==> config.mk <==
export PLATFORM = asap7
export DESIGN_NAME = out_port
export DESIGN_NICKNAME = d
export VERILOG_FILES = /design/src/rtl/pico_pkg.sv /design/src/rtl/out_port_sync_fifo.sv /design/src/rtl/out_port.sv
export SDC_FILE = /design/constraint.sdc
export NUM_CORES = 1
export LEC_CHECK = 0
export ABC_CLOCK_PERIOD_IN_PS = 770
export BUFFER_PORTS_ARGS = -buffer_cell BUFx4_ASAP7_75t_R
export CORE_AREA = 1 1 10.6 10.8
export CORNER = WC
export DETAILED_ROUTE_END_ITERATION = 12
export DIE_AREA = 0 0 11.6 11.8
export HOLD_SLACK_MARGIN = 8.0
export SLEW_MARGIN = 20
export SYNTH_ARGS = -nofsm -noshare
export SYNTH_HDL_FRONTEND = slang
export SYNTH_SLANG_ARGS = --single-unit
==> constraint.sdc <==
# times in ps, capacitances in fF
create_clock -name clk_i -period 770 [get_ports clk_i]
set_input_delay 38.5 -clock clk_i [delete_from_list [all_inputs] [get_ports clk_i]]
set_output_delay 38.5 -clock clk_i [all_outputs]
set_load 0.5 [all_outputs]
==> src/rtl/pico_pkg.sv <==
// Shared definitions for the pico core.
// Contents:
//   N, R         data width and register count
//   OUT_ADDR_DEF register address mapped to the output port (r31)
//   IN_ADDR      register address fed from the input port (r30)
//   word_t       one data word
//   raddr_t      one register address
package pico;
  localparam int N            = 8;
  localparam int R            = 32;
  localparam int OUT_ADDR_DEF = 31;
  localparam int IN_ADDR      = 30;

  typedef logic [N-1:0]         word_t;
  typedef logic [$clog2(R)-1:0] raddr_t;
endpackage

==> src/rtl/out_port_sync_fifo.sv <==
// Single-clock FIFO used by out_port.
// Ports:
//   clk_i, rst_ni  clock, asynchronous active-low reset
//   push_i         write wdata_i at the tail (caller must not push when full
//                  unless it pops in the same cycle)
//   pop_i          drop the head entry (ignored when empty)
//   wdata_i        tail data
//   rdata_o        head data (raw storage, undefined when empty)
//   full_o         level == DEPTH
//   empty_o        level == 0
//   level_o        entry count, 0..DEPTH
module sync_fifo #(
  parameter int  DEPTH = 4,
  parameter type T     = logic [7:0]
) (
  input  logic                     clk_i,
  input  logic                     rst_ni,
  input  logic                     push_i,
  input  logic                     pop_i,
  input  T                         wdata_i,
  output T                         rdata_o,
  output logic                     full_o,
  output logic                     empty_o,
  output logic [$clog2(DEPTH):0]   level_o
);
  localparam int             AW       = $clog2(DEPTH);
  localparam logic [AW:0]    FULL_LVL = (AW + 1)'(DEPTH);

  // Pointers carry one extra MSB so that full (MSBs differ) and empty
  // (pointers equal) are distinguishable without a separate counter.
  logic [AW:0] wr_ptr_q, wr_ptr_d;
  logic [AW:0] rd_ptr_q, rd_ptr_d;
  logic        do_pop;

  T mem_q [DEPTH];

  assign empty_o = (wr_ptr_q == rd_ptr_q);
  assign level_o = wr_ptr_q - rd_ptr_q;
  assign full_o  = (level_o == FULL_LVL);
  assign do_pop  = pop_i & ~empty_o;
  assign rdata_o = mem_q[rd_ptr_q[AW-1:0]];

  always_comb begin
    wr_ptr_d = wr_ptr_q;
    rd_ptr_d = rd_ptr_q;
    if (push_i) wr_ptr_d = wr_ptr_q + 1'b1;
    if (do_pop) rd_ptr_d = rd_ptr_q + 1'b1;
  end

  always_ff @(posedge clk_i or negedge rst_ni) begin
    if (!rst_ni) begin
      wr_ptr_q <= '0;
      rd_ptr_q <= '0;
    end else begin
      wr_ptr_q <= wr_ptr_d;
      rd_ptr_q <= rd_ptr_d;
    end
  end

  // Storage is deliberately not reset; the pointers alone define validity.
  // A push into a full FIFO with a simultaneous pop overwrites the slot being
  // read, which is safe because the head is read before the edge.
  always_ff @(posedge clk_i) begin
    if (push_i) mem_q[wr_ptr_q[AW-1:0]] <= wdata_i;
  end
endmodule

==> src/rtl/out_port.sv <==
// Output port of the pico core: snoops the register-file write bus and
// queues every write to OUT_ADDR for an off-chip sink.
// Ports:
//   clk_i, rst_ni        clock, asynchronous active-low reset
//   wr_en_i, rd_addr_i,  register-file write bus (shared with rf, not gated)
//   wd_data_i
//   stall_o              FIFO full; core must hold further OUT_ADDR writes
//   ext_data_o           head data, 0 while ext_valid_o is low
//   ext_valid_o          head entry valid
//   ext_ready_i          sink accepts the head this cycle
//   level_o              entry count 0..DEPTH
//   ovf_o                sticky: a write was dropped
//   drop_cnt_o           dropped writes, saturating at 255
//   clr_ovf_i            synchronous clear of ovf_o / drop_cnt_o
//
// Handshake: an entry transfers on a rising edge where ext_valid_o and
// ext_ready_i are both high. ext_valid_o and ext_data_o come from registered
// state only, stay stable until that transfer, and never depend on
// ext_ready_i in the same cycle. ready while valid is low is ignored.
module out_port
  import pico::*;
#(
  parameter int DEPTH    = 4,
  parameter int OUT_ADDR = OUT_ADDR_DEF
) (
  input  logic                   clk_i,
  input  logic                   rst_ni,
  input  logic                   wr_en_i,
  input  raddr_t                 rd_addr_i,
  input  word_t                  wd_data_i,
  output logic                   stall_o,
  output word_t                  ext_data_o,
  output logic                   ext_valid_o,
  input  logic                   ext_ready_i,
  output logic [$clog2(DEPTH):0] level_o,
  output logic                   ovf_o,
  output logic [7:0]             drop_cnt_o,
  input  logic                   clr_ovf_i
);
  logic  push, pop, drop, fifo_push;
  logic  fifo_full, fifo_empty;
  word_t fifo_head;

  logic       ovf_q, ovf_d;
  logic [7:0] drop_cnt_q, drop_cnt_d;

  assign push = wr_en_i & (rd_addr_i == raddr_t'(OUT_ADDR));
  assign pop  = ext_valid_o & ext_ready_i;
  // A full FIFO still accepts a push when the head leaves in the same cycle.
  assign fifo_push = push & (~fifo_full | pop);
  assign drop      = push & fifo_full & ~pop;

  sync_fifo #(
    .DEPTH (DEPTH),
    .T     (word_t)
  ) u_fifo (
    .clk_i   (clk_i),
    .rst_ni  (rst_ni),
    .push_i  (fifo_push),
    .pop_i   (pop),
    .wdata_i (wd_data_i),
    .rdata_o (fifo_head),
    .full_o  (fifo_full),
    .empty_o (fifo_empty),
    .level_o (level_o)
  );

  assign ext_valid_o = ~fifo_empty;
  assign ext_data_o  = fifo_empty ? '0 : fifo_head;
  assign stall_o     = fifo_full;

  // A drop in the same cycle as a clear wins: the clear erases history and
  // the new drop is counted as the first one.
  always_comb begin
    ovf_d      = ovf_q;
    drop_cnt_d = drop_cnt_q;
    if (drop) begin
      ovf_d = 1'b1;
      if (clr_ovf_i)                 drop_cnt_d = 8'd1;
      else if (drop_cnt_q != 8'hFF)  drop_cnt_d = drop_cnt_q + 8'd1;
    end else if (clr_ovf_i) begin
      ovf_d      = 1'b0;
      drop_cnt_d = 8'd0;
    end
  end

  always_ff @(posedge clk_i or negedge rst_ni) begin
    if (!rst_ni) begin
      ovf_q      <= 1'b0;
      drop_cnt_q <= 8'd0;
    end else begin
      ovf_q      <= ovf_d;
      drop_cnt_q <= drop_cnt_d;
    end
  end

  assign ovf_o      = ovf_q;
  assign drop_cnt_o = drop_cnt_q;
endmodule

==> asap7_excerpts/config.mk <==
# Excerpt of asap7/config.mk
# A value set with ?= is a default, which the design's own settings replace.
export DONT_USE_CELLS          = *x1p*_ASAP7* *xp*_ASAP7*
export DONT_USE_CELLS          += SDF* ICG*
export PLACE_DENSITY ?= 0.60
export MIN_ROUTING_LAYER       ?= M2
export MIN_CLK_ROUTING_LAYER   ?= M4
export MAX_ROUTING_LAYER       ?= M7
==> asap7_excerpts/tech.lef <==
# Excerpt of asap7/lef/asap7_tech_1x_201209.lef
LAYER M1
  TYPE ROUTING ;
  DIRECTION VERTICAL ;
  PITCH 0.036 ;
  WIDTH 0.018 ;
END M1
LAYER M2
  TYPE ROUTING ;
  DIRECTION HORIZONTAL ;
  WIDTH 0.018 ;
  PITCH 0.045 0.036 ;
END M2
LAYER M3
  TYPE ROUTING ;
  DIRECTION VERTICAL ;
  PITCH 0.036 ;
  WIDTH 0.018 ;
END M3
LAYER M4
  TYPE ROUTING ;
  DIRECTION HORIZONTAL ;
  PITCH 0.048 ;
  WIDTH 0.024 ;
END M4
LAYER M5
  TYPE ROUTING ;
  DIRECTION VERTICAL ;
  PITCH 0.048 ;
  WIDTH 0.024 ;
END M5
LAYER M6
  TYPE ROUTING ;
  DIRECTION HORIZONTAL ;
  PITCH 0.064 ;
  WIDTH 0.032 ;
END M6
LAYER M7
  TYPE ROUTING ;
  DIRECTION VERTICAL ;
  PITCH 0.064 ;
  WIDTH 0.032 ;
  TYPE ROUTING ;
  DIRECTION VERTICAL ;
END M7
# Excerpt of asap7/lef/asap7sc7p5t_28_R_1x_220121a.lef
SITE asap7sc7p5t
  CLASS CORE ;
  SIZE 0.054 BY 0.270 ;
END asap7sc7p5t
==> asap7_excerpts/setRC.tcl <==
# Excerpt of asap7/setRC.tcl
# Resistance in kohm and capacitance in fF, per um of wire. Final timing uses extracted values instead.
set_layer_rc -layer M2 -resistance 4.62311E-02 -capacitance 1.84542E-01
set_layer_rc -layer M3 -resistance 3.63251E-02 -capacitance 1.53955E-01
set_layer_rc -layer M4 -resistance 2.03083E-02 -capacitance 1.89434E-01
set_layer_rc -layer M5 -resistance 1.93005E-02 -capacitance 1.71593E-01
set_layer_rc -layer M6 -resistance 1.18619E-02 -capacitance 1.76146E-01
set_layer_rc -layer M7 -resistance 1.25311E-02 -capacitance 1.47030E-01
set_wire_rc -signal -resistance 3.23151E-02 -capacitance 1.73323E-01
set_wire_rc -clock -resistance 5.13971E-02 -capacitance 1.44549E-01
==> asap7_excerpts/cells.lib <==
/* Parts of the Liberty data used for synthesis and timing (excerpt, values as in the source). It
   holds, for a selection of cell families, the type with the most instances after synthesis. Some
   cells of the worst setup path after layout are included. Delay tables are given for some arcs of
   that path, cut to the rows and columns near its slews and loads. Where several tables fit an
   arc's edges, the slowest sets its delay; tables that set no delay on this path are left out.
   Units and nominal conditions, the same in each file, are given once. Everything else is left out.
   */
/* asap7/lib/NLDM/asap7sc7p5t_AO_RVT_SS_nldm_211120.lib.gz */
library (asap7sc7p5t_AO_RVT_SS_nldm_211120) {
  delay_model : table_lookup;
  capacitive_load_unit (1,ff);
  leakage_power_unit : "1pW";
  time_unit : "1ps";
  voltage_unit : "1V";
  input_threshold_pct_fall : 50;
  input_threshold_pct_rise : 50;
  nom_temperature : 100;
  nom_voltage : 0.63;
  output_threshold_pct_fall : 50;
  output_threshold_pct_rise : 50;
  slew_lower_threshold_pct_fall : 10;
  slew_lower_threshold_pct_rise : 10;
  slew_upper_threshold_pct_fall : 90;
  slew_upper_threshold_pct_rise : 90;
  operating_conditions (PVT_0P63V_100C) {
    process : 1;
    temperature : 100;
    voltage : 0.63;
  }
  cell (AO21x1_ASAP7_75t_R) {
    area : 0.08748;
    leakage_power () {
      value : 1595.57;
    }
    pin (Y) {
      direction : output;
      function : "(A1 * A2) + (B)";
      max_capacitance : 46.08;
    }
    pin (A1) {
      direction : input;
      capacitance : 0.514506;
    }
    pin (A2) {
      direction : input;
      capacitance : 0.528252;
    }
    pin (B) {
      direction : input;
      capacitance : 0.529141;
    }
  }
}
/* asap7/lib/NLDM/asap7sc7p5t_INVBUF_RVT_SS_nldm_220122.lib.gz */
library (asap7sc7p5t_INVBUF_RVT_SS_nldm_211120) {
  lu_table_template (delay_template_7x7_x1) {
    variable_1 : input_net_transition;
    variable_2 : total_output_net_capacitance;
  }
  cell (BUFx4_ASAP7_75t_R) {
    area : 0.10206;
    pin (Y) {
      direction : output;
      function : "A";
      max_capacitance : 184.32;
      timing () {
        related_pin : "A";
        timing_sense : positive_unate;
        timing_type : combinational;
        cell_rise (delay_template_7x7_x1) {
          index_1 ("10, 20");
          index_2 ("2.88, 5.76");
          values ( \
            "35.2431, 41.2353", \
            "38.878, 44.8562" \
          );
        }
      }
    }
    pin (A) {
      direction : input;
      capacitance : 0.511385;
    }
  }
  cell (INVx1_ASAP7_75t_R) {
    area : 0.04374;
    leakage_power () {
      value : 707.158;
    }
    pin (Y) {
      direction : output;
      function : "!A";
      max_capacitance : 46.08;
      timing () {
        related_pin : "A";
        timing_sense : negative_unate;
        timing_type : combinational;
        cell_rise (delay_template_7x7_x1) {
          index_1 ("20, 40, 80");
          index_2 ("2.88, 5.76, 11.52, 23.04");
          values ( \
            "29.3156, 47.7034, 84.4857, 158.116", \
            "36.9058, 55.3468, 92.0173, 165.379", \
            "49.924, 70.5385, 107.323, 180.453" \
          );
        }
      }
    }
    pin (A) {
      direction : input;
      capacitance : 0.578766;
    }
  }
}
/* asap7/lib/NLDM/asap7sc7p5t_SEQ_RVT_SS_nldm_220123.lib */
library (asap7sc7p5t_SEQ_RVT_SS_nldm_220123) {
  cell (DFFHQNx1_ASAP7_75t_R) {
    area : 0.2916;
    leakage_power () {
      value : 3148.24;
    }
    pin (QN) {
      direction : output;
      function : "IQN";
      max_capacitance : 46.08;
    }
    pin (CLK) {
      direction : input;
      capacitance : 0.446638;
    }
    pin (D) {
      direction : input;
      capacitance : 0.524726;
    }
    ff (IQN,IQNN) {
      clocked_on : "CLK";
      next_state : "!D";
    }
  }
}
/* asap7/lib/NLDM/asap7sc7p5t_SIMPLE_RVT_SS_nldm_211120.lib.gz */
library (asap7sc7p5t_SIMPLE_RVT_SS_nldm_211120) {
  lu_table_template (delay_template_7x7_x1) {
    variable_1 : input_net_transition;
    variable_2 : total_output_net_capacitance;
  }
  cell (FAx1_ASAP7_75t_R) {
    area : 0.20412;
    pin (CON) {
      direction : output;
      function : "(!A * !B) + (!A * !CI) + (!B * !CI)";
      max_capacitance : 46.08;
      timing () {
        related_pin : "CI";
        timing_sense : negative_unate;
        timing_type : combinational;
        when : "(!A * B)";
        cell_rise (delay_template_7x7_x1) {
          index_1 ("20, 40");
          index_2 ("1.44, 2.88, 5.76");
          values ( \
            "41.5366, 60.1928, 97.097", \
            "47.5405, 66.3862, 103.154" \
          );
        }
      }
    }
    pin (SN) {
      direction : output;
      function : "(A * B * !CI) + (A * !B * CI) + (!A * B * CI) + (!A * !B * !CI)";
      max_capacitance : 46.08;
    }
    pin (A) {
      direction : input;
      capacitance : 1.68142;
    }
    pin (B) {
      direction : input;
      capacitance : 1.83977;
    }
    pin (CI) {
      direction : input;
      capacitance : 1.3961;
    }
  }
  cell (OR3x1_ASAP7_75t_R) {
    area : 0.08748;
    pin (Y) {
      direction : output;
      function : "(A) + (B) + (C)";
      max_capacitance : 46.08;
      timing () {
        related_pin : "A";
        timing_sense : positive_unate;
        timing_type : combinational;
        cell_rise (delay_template_7x7_x1) {
          index_1 ("40, 80");
          index_2 ("5.76, 11.52, 23.04");
          values ( \
            "62.7723, 99.6396, 173.184", \
            "70.1864, 107.098, 180.652" \
          );
        }
      }
    }
    pin (A) {
      direction : input;
      capacitance : 0.549179;
    }
    pin (B) {
      direction : input;
      capacitance : 0.510903;
    }
    pin (C) {
      direction : input;
      capacitance : 0.511424;
    }
  }
}
Word-level counts from Yosys, hierarchy flattened
Memories as Yosys holds them, arrays and structs flattened.
Cells that the tools add are included.
{"block": "totals", "regBits": 15, "ramBits": 32, "in_bits": 18, "out_inout_bits": 22, "elab_cells": 35, "mem_count": 1}
{"block": "classes", "n_addsub": 4, "eq_ne": 4, "n_mux": 9, "n_bitwise": 10, "n_reduce_logical": 3}
{"memory": "u_fifo.mem_q", "words": 4, "word_bits": 8, "read_ports": 1, "rd_clocked_by_memory_dff": 0, "write_ports": 1, "line_no": "out_port_sync_fifo.sv:35", "text": "T mem_q [DEPTH];"}
{"operator": "two-way mux 8 bit", "n": 5}
{"operator": "adder 8 x 1 -> 8 bit (second input constant)", "n": 1}
{"operator": "!= test 8 bit (second input constant)", "n": 1}
{"operator": "adder 3 x 1 -> 3 bit (second input constant)", "n": 2}
{"operator": "bitwise AND 1 bit", "n": 6}
{"operator": "equality test 5 bit (second input constant)", "n": 1}
{"operator": "two-way mux 1 bit", "n": 4}
{"operator": "nonzero test 2 bit", "n": 2}
{"operator": "equality test 3 bit", "n": 1}
{"operator": "equality test 3 bit (second input constant)", "n": 1}
{"operator": "inverter 1 bit", "n": 3}
{"operator": "subtractor 3 bit", "n": 1}
{"operator": "AND reduction 2 bit", "n": 1}
{"operator": "OR 1 bit", "n": 1}

Logic depth before layout (Yosys ltp)
{"block": "logic_depth", "ltp_word": 7, "depth_mapped": 11, "depth_no_buf": 8}

By module
Synthesis repeated with hierarchy kept, for this count alone.
{"block": "unflattened", "hier_cells": 273, "hier_area_um2": 36.698}
{"module": "sync_fifo", "instances": 1, "cells_per_inst": 195, "area_each_um2": 27.163, "seq_area_each_um2": 11.606}
{"module": "out_port", "instances": 1, "cells_per_inst": 78, "area_each_um2": 9.535, "seq_area_each_um2": 3.412}

Worst setup path after synthesis
OpenSTA, ideal clock, no wires.
{"block": "synth_timing", "path_type": "reg2reg", "startpoint": "reg u_fifo.rd_ptr_q[0]", "endpoint": "reg drop_cnt_q[3] (netlist: drop_cnt_o[3])", "setup_time_ps": 33.3, "t_arrival_ps": 573.0, "required_time_ps": 736.7, "setup_slack_ps": 163.8, "path_stages_with_launch": 12, "path_buffers": 3, "period_less_slack_ps": 606.2, "path_cell_list": "DFFASRHQNx1 INVx1 BUFx2 NAND2x1 FAx1 INVx1 OR5x1 BUFx6f NAND2x2 AND5x1 OA211x2 BUFx2"}
{"block": "synth_via", "word_cells_on_any_way": 11, "cone_classes": "1 x add/sub; 2 x eq/ne; 1 x mux; 5 x bitwise; 2 x reduce/logical"}
{"element": "from (decl)", "line_no": "out_port_sync_fifo.sv:32", "text": "logic [AW:0] rd_ptr_q, rd_ptr_d;"}
{"element": "from (signal assigned)", "line_no": "out_port_sync_fifo.sv:56", "text": "rd_ptr_q <= rd_ptr_d;"}
{"element": "subtractor 3 bit (*)", "line_no": "out_port_sync_fifo.sv:38", "text": "assign level_o = wr_ptr_q - rd_ptr_q;"}
{"element": "named net level_o[1]", "line_no": "out_port.sv:35", "text": "output logic [$clog2(DEPTH):0] level_o,"}
{"element": "equality test 3 bit (*)", "line_no": "out_port_sync_fifo.sv:39", "text": "assign full_o = (level_o == FULL_LVL);"}
{"element": "bitwise AND 1 bit (*) (2 in series)", "line_no": "out_port.sv:51", "text": "assign drop = push & fifo_full & ~pop;"}
{"element": "nonzero test 2 bit (no source line)"}
{"element": "AND reduction 2 bit (no source line)"}
{"element": "to (signal assigned)", "line_no": "out_port.sv:93", "text": "drop_cnt_q <= drop_cnt_d;"}
{"element": "to (decl)", "line_no": "out_port.sv:45", "text": "logic [7:0] drop_cnt_q, drop_cnt_d;"}
The timed path passes the listed nets; every way through them passes the cells marked *.
A chain may end at the register's enable or synchronous reset.

Worst setup path in the final report
{"block": "layout_timing", "startpoint": "reg u_fifo.rd_ptr_q[0]", "endpoint": "out ext_data_o[7]"}
{"block": "layout_via", "elab_chain_len": 2, "word_cells_on_any_way": 3, "cone_classes": "1 x eq/ne; 1 x mux; 1 x memory"}
{"element": "memory (4 x 8 bit) / equality test 3 bit (equally long branches)"}
{"element": "two-way mux 8 bit (*)", "line_no": "out_port.sv:69", "text": "assign ext_data_o = fifo_empty ? '0 : fifo_head;"}
{"element": "to (decl)", "line_no": "out_port.sv:32", "text": "output word_t ext_data_o,"}
Every way passes the cells marked *; elsewhere a longest branch is shown, timed or not.

Use of the excerpt's cells after synthesis
{"cell": "INVx1", "n": 36, "area_um2": 1.575}
{"cell": "DFFHQNx1", "n": 32, "area_um2": 9.331}
{"cell": "AO21x1", "n": 30, "area_um2": 2.624}
{"cell": "OR3x1", "n": 4, "area_um2": 0.350}
{"cell": "FAx1", "n": 1, "area_um2": 0.204}
{"cell": "types not in the excerpt (25)", "n": 167, "area_um2": 21.914}
{"cell": "total", "n": 270, "area_um2": 35.998}

Cell delays on the worst setup path of the routed design
Extracted parasitics: loads include the wires, and delays are computed at the effective capacitance, not at the whole load.
{"block": "layout_path_start", "path_type": "reg2out", "launch_clk_at_ps": 87.2}
{"cell": "DFFASRHQNx1", "pins": "CLK -> QN", "edges": "rise -> fall", "wire_delay_in_ps": 0.0, "in_slew_ps": 73.2, "load_fF": 1.13, "cell_delay_ps": 107.3}
{"cell": "INVx1", "pins": "A -> Y", "edges": "fall -> rise", "wire_delay_in_ps": 0.1, "in_slew_ps": 40.1, "load_fF": 7.91, "cell_delay_ps": 68.4}
{"cell": "NAND2x1", "pins": "A -> Y", "edges": "rise -> fall", "wire_delay_in_ps": 0.7, "in_slew_ps": 122.7, "load_fF": 1.49, "cell_delay_ps": 33.3}
{"cell": "FAx1", "pins": "CI -> CON", "edges": "fall -> rise", "wire_delay_in_ps": 0.1, "in_slew_ps": 38.0, "load_fF": 2.72, "cell_delay_ps": 63.6}
{"cell": "FAx1", "pins": "CON -> SN", "edges": "rise -> fall", "wire_delay_in_ps": 0.0, "in_slew_ps": 110.6, "load_fF": 0.75, "cell_delay_ps": 36.4}
{"cell": "INVx1", "pins": "A -> Y", "edges": "fall -> rise", "wire_delay_in_ps": 0.1, "in_slew_ps": 45.0, "load_fF": 3.57, "cell_delay_ps": 42.7}
{"cell": "OR3x1", "pins": "A -> Y", "edges": "rise -> rise", "wire_delay_in_ps": 0.6, "in_slew_ps": 60.9, "load_fF": 10.09, "cell_delay_ps": 92.9}
{"cell": "OA21x2", "pins": "B -> Y", "edges": "rise -> rise", "wire_delay_in_ps": 3.1, "in_slew_ps": 155.3, "load_fF": 0.77, "cell_delay_ps": 56.8}
{"cell": "BUFx4", "pins": "A -> Y", "edges": "rise -> rise", "wire_delay_in_ps": 0.1, "in_slew_ps": 18.2, "load_fF": 0.69, "cell_delay_ps": 33.7}
{"block": "layout_capture", "t_arrival_ps": 627.2, "required_time_ps": 731.5, "setup_slack_ps": 104.3}

==> metrics.cfg <==
[outcome]
status=completed

[critical_path]
start_kind=register
arrival_ps=627
cp_max_fo=11
worstSetupPathType=reg -> out
critical-path-top-delay-family=buffers and inverters
crit_buf_inv=3
cp-end-kind=primary output
worstPathCellList=INVx1 > NAND2x1 > FAx1 > INVx1 > OR3x1 > OA21x2 > BUFx4
crit_slowest_cell=DFFASRHQNx1
max_stage_delay_ps=107
cpMostUsedCell=INVx1
required_ps=732

[global_routing]
grt_overflow=0
grt_pass1_vias=2366
busiest_layer=M2
gr-usage-all-layers_pct=6.028
m3_usage_pct=11.41
grt_max_degree=35
grt.m4_usage_pct=1.919
grt_use_m2_pct=14.22
grt_pass1_wl_um=1065

[logic_synthesis]
yosys.area.top_type_share_pct=25.92
yosys_most_used_dff=DFFHQNx1
async_flop_share_pct=31.91
avgSynthCellArea_um2=0.1333
synth_area_um2=36.00
ys_seq_area_share_pct=41.72
synth_seq_cells=47
synth.area.top_cells=DFFHQNx1, DFFASRHQNx1, AO21x1, NOR2x1, OA211x2
syn-instance-count=270
synth_top_area_cell=DFFHQNx1
yosysWarnings=1
synth_cell_types=30

[final_layout]
insertedDiodeCount=0
fillers=508
multi_input_area_um2=17.71
stdcell_count=412
area_growth_pct=22.36
final_util_pct=47.41
layout.nets=358
ff_latch_area_um2=15.02
drive_above_1_share_pct=40.00

[place]
gp_congestion=0.5130
dp.cells=382
place_ws_ps=150.1
hpwl_um=453.3
portBuffers=39

[die]
fp.dieW_um=11.60
die_y_um=11.80
die_area_um2=136.9
row_count=36
coreArea_um2=92.90
start_util_pct=38.75
io-pin-count=40

[timing]
worst_pin_slew_ps=218.3
skew_ps=10.29
fmax_ghz=1.502
setup-tns-final_ps=0
fin_crit_sh_pct=86.45
rsz0062_at_grt=no
drv_slew=0
finalWorstSetupSlack_ps=104.3
post-route-min-period_ps=665.7
max-slew-margin-rel_pct=31.77
hold_viol_final=0
finalSetupViolCount=0
hold_ws_ps=14.06

[cts]
cts_tree=done
cts_max_level=2
clock_latency_ps=87
cts.clk_slew.worst_paths_ps=73
root_buffer=BUFx2
cts_buffer_depth=2
cts_sinks=47
cts_buffers=5

[detailed_routing]
dr.pass1.iters=2
wl_m2_um=283
viasPerCell=6.036
drt_iter0_drc=51
wl_per_cell_um=1.604
wl_m3_um=303
wl_m4_um=47
ant_nets=0
drc=0
totalWireLength_um=661
vias=2487

[power_and_ir_drop]
swShare_pct=32.84
seqPwrFrac_pct=33.6
power_density_nw_per_um2=6318
vdd_drop_max_v=0.001913
clock_power_share_pct=13.4
p_comb_share_pct=53.0
internal_power_mw=0.1864
power.leakage_nw=495.6
power_switching_mw=0.09140

[hold_path]
min_path_type=in -> reg

[job]
cap_violations=0

==> power groups by stage <==
stage | sequential, mW | clock, mW | combinational [mW]
global placement | 0.0958 | 0 | 0.146
floorplan | 0.0943 | 0 | 0.107
global route | 0.0947 | 0.0394 | 0.157
detailed placement | 0.0958 | 0 | 0.147
CTS | 0.0936 | 0.0378 | 0.149
finish | 0.0934 | 0.0374 | 0.148
==> cell families (layout without fill, tap and decap cells) <==
kind of cell / after synthesis / count (layout) / synth area share, %
adder cells (fa/ha/maj): 1 / 1 / 0.5670
AND/OR/NAND/NOR: 92 / 92 / 25.48
AO/OA/AOI/OAI: 68 / 68 / 19.16
flip-flops: 47 / 47 / 41.72
other: 1 / 15 / 0.1215
buffers and inverters: 52 / 108 / 8.951
XOR/XNOR: 9 / 9 / 4.010
==> registers in the layout (all words and copies together), names as in the netlist <==
| name | cells |
|---|---|
| u_fifo.wr_ptr_q | 3 |
| drop_cnt_o | 8 |
| u_fifo.rd_ptr_q | 3 |
| ovf_o | 1 |
| u_fifo.mem_q | 32 |
==> path summary, 6_finish.rpt <==
kind | from | end | slack, ps | depth (start not counted)
max in group asynchronous | rst_ni | u_fifo.wr_ptr_q[1]$_DFFE_PN0P_ | 705 | 4
min reg2reg | u_fifo.mem_q[3][4]$_DFFE_PP_ | u_fifo.mem_q[3][4]$_DFFE_PP_ | 96 | 2
min | wd_data_i[1] | u_fifo.mem_q[0][1]$_DFFE_PP_ | 14 | 3
min in group asynchronous | rst_ni | u_fifo.rd_ptr_q[2]$_DFFE_PN0P_ | 25 | 4
max | u_fifo.rd_ptr_q[0]$_DFFE_PN0P_ | ext_data_o[7] | 104 | 7
max reg2reg | u_fifo.rd_ptr_q[0]$_DFFE_PN0P_ | u_fifo.mem_q[3][1]$_DFFE_PP_ | 137 | 8
==> layout make-up <==
cell class                      count  share of cell area [%]
Sequential cell                    47                   34.09
Clock inverter                      2                  0.8937
Tie cell                           15                   1.490
Timing Repair Buffer               63                   13.01
Tap cell                           72                   4.767
Multi-Input combinational cell    170                   40.22
Clock buffer                        6                   1.821
Inverter                           37                   3.707
==> layer usage <==
layer,part of all wire [%],vias up
M2,43,1339
M7,0,-
M4,7.1,27
M5,4.1,0
M1,-,1018
M6,0,0
M3,46,103
==> layout by cell type (no fill, tap or decap), types with 2 or more instances in the layout <==
| master | count |
|---|---|
| AND2x2 | 11 |
| AO21x1 | 30 |
| OA211x2 | 18 |
| XOR2x2 | 2 |
| AND3x1 | 9 |
| DFFASRHQNx1 | 15 |
| DFFHQNx1 | 32 |
| OA21x2 | 12 |
| OR2x2 | 2 |
| AO21x2 | 6 |
| NOR2x1 | 29 |
| OR5x1 | 3 |
| AND5x2 | 4 |
| AND4x1 | 3 |
| BUFx2 | 29 |
| XNOR2x2 | 7 |
| TIEHIx1 | 15 |
| BUFx4 | 39 |
| OR4x1 | 4 |
| NAND2x1 | 20 |
| OR3x1 | 4 |
| AND5x1 | 2 |
| INVx1 | 36 |
==> synth_stat cells, types with 4 or more instances <==
cell	n
OR3x1	4
AO21x1	30
DFFASRHQNx1	15
AND3x1	9
OA21x2	12
BUFx2	9
NOR2x1	29
INVx1	36
OA211x2	18
AND5x2	4
DFFHQNx1	32
AO21x2	6
AND2x2	11
XNOR2x2	7
NAND2x1	20
OR4x1	4
BUFx6f	4
==> worst register-to-register path: stages (launching register included) <==
cell and delay (ps):
DFFASRHQNx1 102, INVx1 54, NAND2x1 47, FAx1 89, INVx1 43, OR5x1 109
AND5x2 86, INVx2 42, OA21x2 41
==> timing repair <==
item	4_1_cts	5_1_grt
setup buffers	0	0
resized for setup	0	0
hold buffers	17	5
endpoints found under the hold margin	52	10
==> metrics by stage <==
step                cell area [um^2]  total power [mW]
floorplan                      36.61            0.2017
global placement               41.25            0.2423
detailed placement             41.25            0.2427
CTS                            43.68            0.2802
global route                   44.05            0.2908
finish                         44.05            0.2783
Note: power is estimated with default switching activity, not from simulation.
